==> src/rtl/regfile_sb_if.sv <==
// Bus bundle for regfile_sb: write port, packed read ports, scoreboard issue/flush and status.
// Parameters must match the regfile_sb instance the bundle is bound to.
interface regfile_sb_if #(
  parameter int unsigned XLEN  = 32,
  parameter int unsigned NREGS = 32,
  parameter int unsigned NREAD = 2
);
  localparam int unsigned AW = $clog2(NREGS);

  logic                  write_ctrl;
  logic [AW-1:0]         write_addr;
  logic [XLEN-1:0]       write_data;
  logic [NREAD*AW-1:0]   rd_addr;
  logic [NREAD*XLEN-1:0] rd_data;
  logic [NREAD-1:0]      rd_busy;
  logic                  issue_ctrl;
  logic [AW-1:0]         issue_addr;
  logic                  flush;
  logic [AW:0]           busy_count;

  // Issue/pipeline side drives requests and observes reads and scoreboard state.
  modport master (
    output write_ctrl, write_addr, write_data, rd_addr, issue_ctrl, issue_addr, flush,
    input  rd_data, rd_busy, busy_count
  );

  modport slave (
    input  write_ctrl, write_addr, write_data, rd_addr, issue_ctrl, issue_addr, flush,
    output rd_data, rd_busy, busy_count
  );
endinterface

==> src/rtl/regfile_sb.sv <==
// Integer register file with hardwired-zero x0, NREAD combinational read ports and a pending-write scoreboard.
// Optional write-first forwarding on the read ports is enabled by defining REGFILE_BYPASS_EN.
module regfile_sb #(
  parameter int unsigned XLEN  = 32,
  parameter int unsigned NREGS = 32,
  parameter int unsigned NREAD = 2
) (
  input  logic          clk,
  input  logic          rst_n,
  regfile_sb_if.slave   bus
);
  localparam int unsigned AW = $clog2(NREGS);
  localparam int unsigned CW = AW + 1;

  logic [XLEN-1:0]  regs_q [NREGS];
  logic [NREGS-1:0] busy_q;
  logic [NREGS-1:0] busy_d;
  logic [CW-1:0]    busy_count_q;
  logic [CW-1:0]    busy_count_d;
  logic             wr_en;

  assign wr_en = bus.write_ctrl && (bus.write_addr != '0);

  // Register storage; entry 0 is only ever cleared, so it always reads zero.
  always_ff @(posedge clk or negedge rst_n) begin
    if (!rst_n) begin
      for (int unsigned i = 0; i < NREGS; i++) begin
        regs_q[i] <= '0;
      end
    end else if (wr_en) begin
      regs_q[bus.write_addr] <= bus.write_data;
    end
  end

  // Scoreboard next state: a new reservation beats flush, which beats write-back.
  always_comb begin
    busy_d       = busy_q;
    busy_count_d = '0;
    for (int unsigned i = 1; i < NREGS; i++) begin
      if (bus.issue_ctrl && (bus.issue_addr == AW'(i))) begin
        busy_d[i] = 1'b1;
      end else if (bus.flush) begin
        busy_d[i] = 1'b0;
      end else if (bus.write_ctrl && (bus.write_addr == AW'(i))) begin
        busy_d[i] = 1'b0;
      end
    end
    busy_d[0] = 1'b0;
    for (int unsigned i = 0; i < NREGS; i++) begin
      busy_count_d = busy_count_d + CW'(busy_d[i]);
    end
  end

  always_ff @(posedge clk or negedge rst_n) begin
    if (!rst_n) begin
      busy_q       <= '0;
      busy_count_q <= '0;
    end else begin
      busy_q       <= busy_d;
      busy_count_q <= busy_count_d;
    end
  end

  assign bus.busy_count = busy_count_q;

  for (genvar k = 0; k < NREAD; k++) begin : g_rd
    logic [AW-1:0]   addr;
    logic [XLEN-1:0] data;
    logic            busy;

    assign addr = bus.rd_addr[k*AW +: AW];

    always_comb begin
      data = regs_q[addr];
      busy = busy_q[addr];
`ifdef REGFILE_BYPASS_EN
      // Same-cycle write-back retires the pending write unless it is re-reserved this cycle.
      if (rst_n && bus.write_ctrl && (bus.write_addr == addr) && (addr != '0)) begin
        data = bus.write_data;
        busy = bus.issue_ctrl && (bus.issue_addr == addr);
      end
`endif
    end

    assign bus.rd_data[k*XLEN +: XLEN] = data;
    assign bus.rd_busy[k]              = busy;
  end

endmodule

==> src/flat_wrapper.sv <==
// flat-port wrapper written by rule: the top's interface ports become plain ports
module regfile_sb_flat 
#(
  parameter int unsigned XLEN  = 32,
  parameter int unsigned NREGS = 32,
  parameter int unsigned NREAD = 2
)
  (clk, rst_n, bus_write_ctrl, bus_write_addr, bus_write_data, bus_rd_addr, bus_issue_ctrl, bus_issue_addr, bus_flush, bus_rd_data, bus_rd_busy, bus_busy_count);
  regfile_sb_if #(.XLEN(XLEN), .NREGS(NREGS), .NREAD(NREAD)) bus_i ();
  input  logic clk;
  input  logic rst_n;
  input wire logic [$bits(bus_i.write_ctrl)-1:0] bus_write_ctrl;
  input wire logic [$bits(bus_i.write_addr)-1:0] bus_write_addr;
  input wire logic [$bits(bus_i.write_data)-1:0] bus_write_data;
  input wire logic [$bits(bus_i.rd_addr)-1:0] bus_rd_addr;
  input wire logic [$bits(bus_i.issue_ctrl)-1:0] bus_issue_ctrl;
  input wire logic [$bits(bus_i.issue_addr)-1:0] bus_issue_addr;
  input wire logic [$bits(bus_i.flush)-1:0] bus_flush;
  output wire logic [$bits(bus_i.rd_data)-1:0] bus_rd_data;
  output wire logic [$bits(bus_i.rd_busy)-1:0] bus_rd_busy;
  output wire logic [$bits(bus_i.busy_count)-1:0] bus_busy_count;
  assign bus_i.write_ctrl = bus_write_ctrl;
  assign bus_i.write_addr = bus_write_addr;
  assign bus_i.write_data = bus_write_data;
  assign bus_i.rd_addr = bus_rd_addr;
  assign bus_i.issue_ctrl = bus_issue_ctrl;
  assign bus_i.issue_addr = bus_issue_addr;
  assign bus_i.flush = bus_flush;
  assign bus_rd_data = bus_i.rd_data;
  assign bus_rd_busy = bus_i.rd_busy;
  assign bus_busy_count = bus_i.busy_count;
  regfile_sb #(.XLEN(XLEN), .NREGS(NREGS), .NREAD(NREAD)) u_core (.clk(clk), .rst_n(rst_n), .bus(bus_i));
endmodule
==> config.mk <==
export PLATFORM = asap7
export DESIGN_NAME = regfile_sb_flat
export DESIGN_NICKNAME = d
export VERILOG_FILES = /design/src/rtl/regfile_sb_if.sv /design/src/rtl/regfile_sb.sv /design/src/flat_wrapper.sv
export SDC_FILE = /design/constraint.sdc
export NUM_CORES = 2
export LEC_CHECK = 0
export ABC_CLOCK_PERIOD_IN_PS = 630
export BUFFER_PORTS_ARGS = -buffer_cell BUFx2_ASAP7_75t_R
export CAP_MARGIN = 20
export CORE_MARGIN = 3
export CORE_UTILIZATION = 54
export CORNER = BC
export CTS_CLUSTER_DIAMETER = 8
export DETAILED_ROUTE_END_ITERATION = 6
export PLACE_DENSITY = 0.83
export SLEW_MARGIN = 20
export SYNTH_ARGS = -nofsm -noshare
export SYNTH_HDL_FRONTEND = slang
export SYNTH_SLANG_ARGS = --single-unit
==> constraint.sdc <==
# times in ps, capacitances in fF
create_clock -name clk -period 630 [get_ports clk]
set_clock_uncertainty 5 [all_clocks]
set_input_delay 157.5 -clock clk [delete_from_list [all_inputs] [get_ports clk]]
set_output_delay 157.5 -clock clk [all_outputs]
set_load 2 [all_outputs]
==> results.tsv <==
metric	value	unit
synth_top_area_share	41.3	%
port_buffers	127	
gp_congestion	0.620	
worstPathMaxFanout	48	
setup_violations	3	
fmax	1580	MHz
grt_setup_unrepaired	yes	
power_density	8020	mW/mm2
wire_per_inst	3.36	um
p_seq_share	42.2	%
fill_cells	8300	
die_y	47.8	um
grt_usage	14.3	%
worst_ir_drop_vdd	3.16	mV
layout_common_cells	AO21x1 (1117), OA211x2 (1052), DFFASRHQNx1 (1028), TIEHIx1 (1028), NAND2x1 (896)	
status	complete, but fails checks	
finalNonFillerCells	8498	
drcViolationCount	0	
post_dp_cell_area	982	um2
area_growth	8.16	%
gr-total-overflow	0	
dr.pass1.iters	4	
final.period_utilization	100	%
insertion_delay	85	ps
p_int	0.00536	W
cts_root_buf	BUFx8	
setup_ws	-1.45	ps
ctsHoldBuffers	0	
grt_max_degree	122	
worstPathArrival	469	ps
fin_util	59.2	%
syn_area_per_cell	0.129	um2
diodes	0	
power_frac_comb	29.1	%
grt_pass1_wl	40.4	mm
dp.cells	8353	
post-dp-hpwl	16.4	mm
period_minus_slack	631	ps
nets	8135	
synth_warnings	1	
syn-cell-area	944	um2
rows	153	
finalHoldViolations	0	
tns	-3.70	ps
final_layout_size_suffix_gt1_share	26.3	%
layout_commonest_cell	AO21x1	
initial_core_util	54.7	%
cts_buffer_depth	3	
synth_cell_types	33	
first_global_vias	64800	
drt-initial-drc-count	2727	
postSynthCellCount	7293	
swShare	34.6	%
vias_per_cell	8.94	
cts_buffers	75	
synth_top_area_cell	DFFASRHQNx1	
final_cell_area	0.00102	mm2
boundaryPins	129	
p_clk_share	28.7	%
crit_buf_inv	4	
routed_wirelength	28.5	mm
clock-sinks	1028	
slowest_delay	60	ps
htree_num_levels	3	
ys_seq_area_share	41.3	%
cp_cell_sequence	BUFx8, INVx2, NAND2x2, BUFx6f, NOR2x1, OA21x2, OA211x2, AO21x1, BUFx2	
finalMaxSlewViolations	0	
cp_data_required_time	468	ps
drv_cap	0	
hold_class	flip-flop to flip-flop	
p_leak	539	nW
p_switching	0.00283	W
max_slew.worst_pin.slew	237	ps
fp.dieW	47.8	um
ys_ff_latch	1028	
path_delay_family	buffers and inverters	
cts_tree	done	
vias	76000	
async_reset_ff_share	100	%
clkTransAtPathRegs	14	ps
setup.worst_path.class	input port to primary output	
slowest_stage	INVx2	
startpoint_type	input port	
synth_area_leaders	DFFASRHQNx1 (41%), OA211x2 (13%), AO21x1 (10%), NAND2x1 (8.3%), NOR2x1 (8.2%)	
coreArea	0.00172	mm2
violations	negative setup slack	
dieArea	0.00229	mm2
slew-limit-headroom	26.1	%
synth_ff_type	DFFASRHQNx1	
ant_nets	0	
worstSetupEndpointType	primary output	
-- cells in the mapped netlist, types with 5 or more instances --
cell type       n
AO21x1       1117
OA211x2      1052
DFFASRHQNx1  1028
NAND2x1       898
NOR2x1        886
BUFx2         670
INVx1         613
OA21x2        267
AND2x2        174
OR4x1         155
OR3x1         127
AND3x1        116
OR2x2          49
BUFx3          45
FAx1           24
BUFx6f         14
AND4x1          9
AO33x2          8
AO32x1          7
BUFx4f          5
OA33x2          5
XNOR2x2         5
-- state kept, by name (all words and copies together) (netlist names) --
name and flops:
u_core.bus.busy_count 5, u_core.busy_q 31, u_core.regs_q 992
-- final timing paths --
check	from	end	slack (ps)	cells after the start
max	bus_rd_addr[0]	bus_rd_data[13]	-1	9
min	u_core.regs_q[117]	u_core.regs_q[117]	45	2
max reg2reg	u_core.busy_q[3]	u_core.bus.busy_count[3]	90	19
min reg2reg	u_core.regs_q[117]	u_core.regs_q[117]	45	2
max in group asynchronous	rst_n	u_core.regs_q[968]	331	3
min in group asynchronous	rst_n	u_core.regs_q[315]	72	1
-- worst reg2reg max path, stage by stage, from the launching register on --
cell and delay (ps):
DFFASRHQNx1 50, OA33x2 31, INVx2 10, FAx1 41
XNOR2x2 33, FAx1 30, INVx1 16, FAx1 31
INVx1 14, FAx1 33, INVx1 13, FAx1 31
INVx1 15, FAx1 41, INVx1 11, AND2x2 18
FAx1 22, FAx1 25, XNOR2x2 31, XNOR2x2 21
-- per-layer routing --
metal	wire length, um	vias to the layer above	track usage (%)
M7	45	-	0.172
M6	33	14	0.00267
M5	1170	44	3.67
M4	6400	965	5.97
M3	14000	9095	29.9
M2	6900	40700	30.4
M1	-	25200	-
-- repair_timing --
item | CTS | global route
setup endpoints to repair | 0 | 1
resized for setup | 0 | 16
endpoints found under the hold margin | 0 | 0
setup buffers | 0 | 6
-- power by group through the flow --
stage / registers (W) / logic (W) / clock network (W)
after floorplan: 0.00343 / 0.00203 / 0
after global placement: 0.00348 / 0.00228 / 0
after detailed placement: 0.00349 / 0.00232 / 0
after CTS: 0.00345 / 0.00233 / 0.00233
after global routing: 0.00348 / 0.00246 / 0.00241
final: 0.00345 / 0.00238 / 0.00235
-- cell families after synthesis --
logic type | share of synthesized area, %
other cells | 0.00927
compound gates | 26.6
simple gates | 22.7
buf+inv | 8.80
fa+ha+maj | 0.547
xor+xnor | 0.119
flops | 41.3
-- stage by stage --
stage / total power [W] / setup slack, ps / hold WS [ps]
final: 0.00818 / -1.45 / 45.1
after global routing: 0.00835 / -19.4 / 46.1
after CTS: 0.00811 / 1.50 / 45.1
after detailed placement: 0.00581 / -84.7 / 44.6
after global placement: 0.00576 / -87.3 / 44.4
after floorplan: 0.00546 / -48.7 / 43.2
-- final cells by class --
class / instances / area (um2) / share of cell area [%]
clock buffers: 86 / 24.5 / 2.40
clock inverters: 52 / 13.5 / 1.32
inverters: 617 / 27.4 / 2.68
multi-input cells: 4910 / 472 / 46.2
flip-flops and latches: 1028 / 390 / 38.2
well taps: 383 / 11.2 / 1.09
tie cells: 1029 / 45.0 / 4.41
repair buffers: 393 / 37.7 / 3.69
Power figures use the tool's default switching activity.
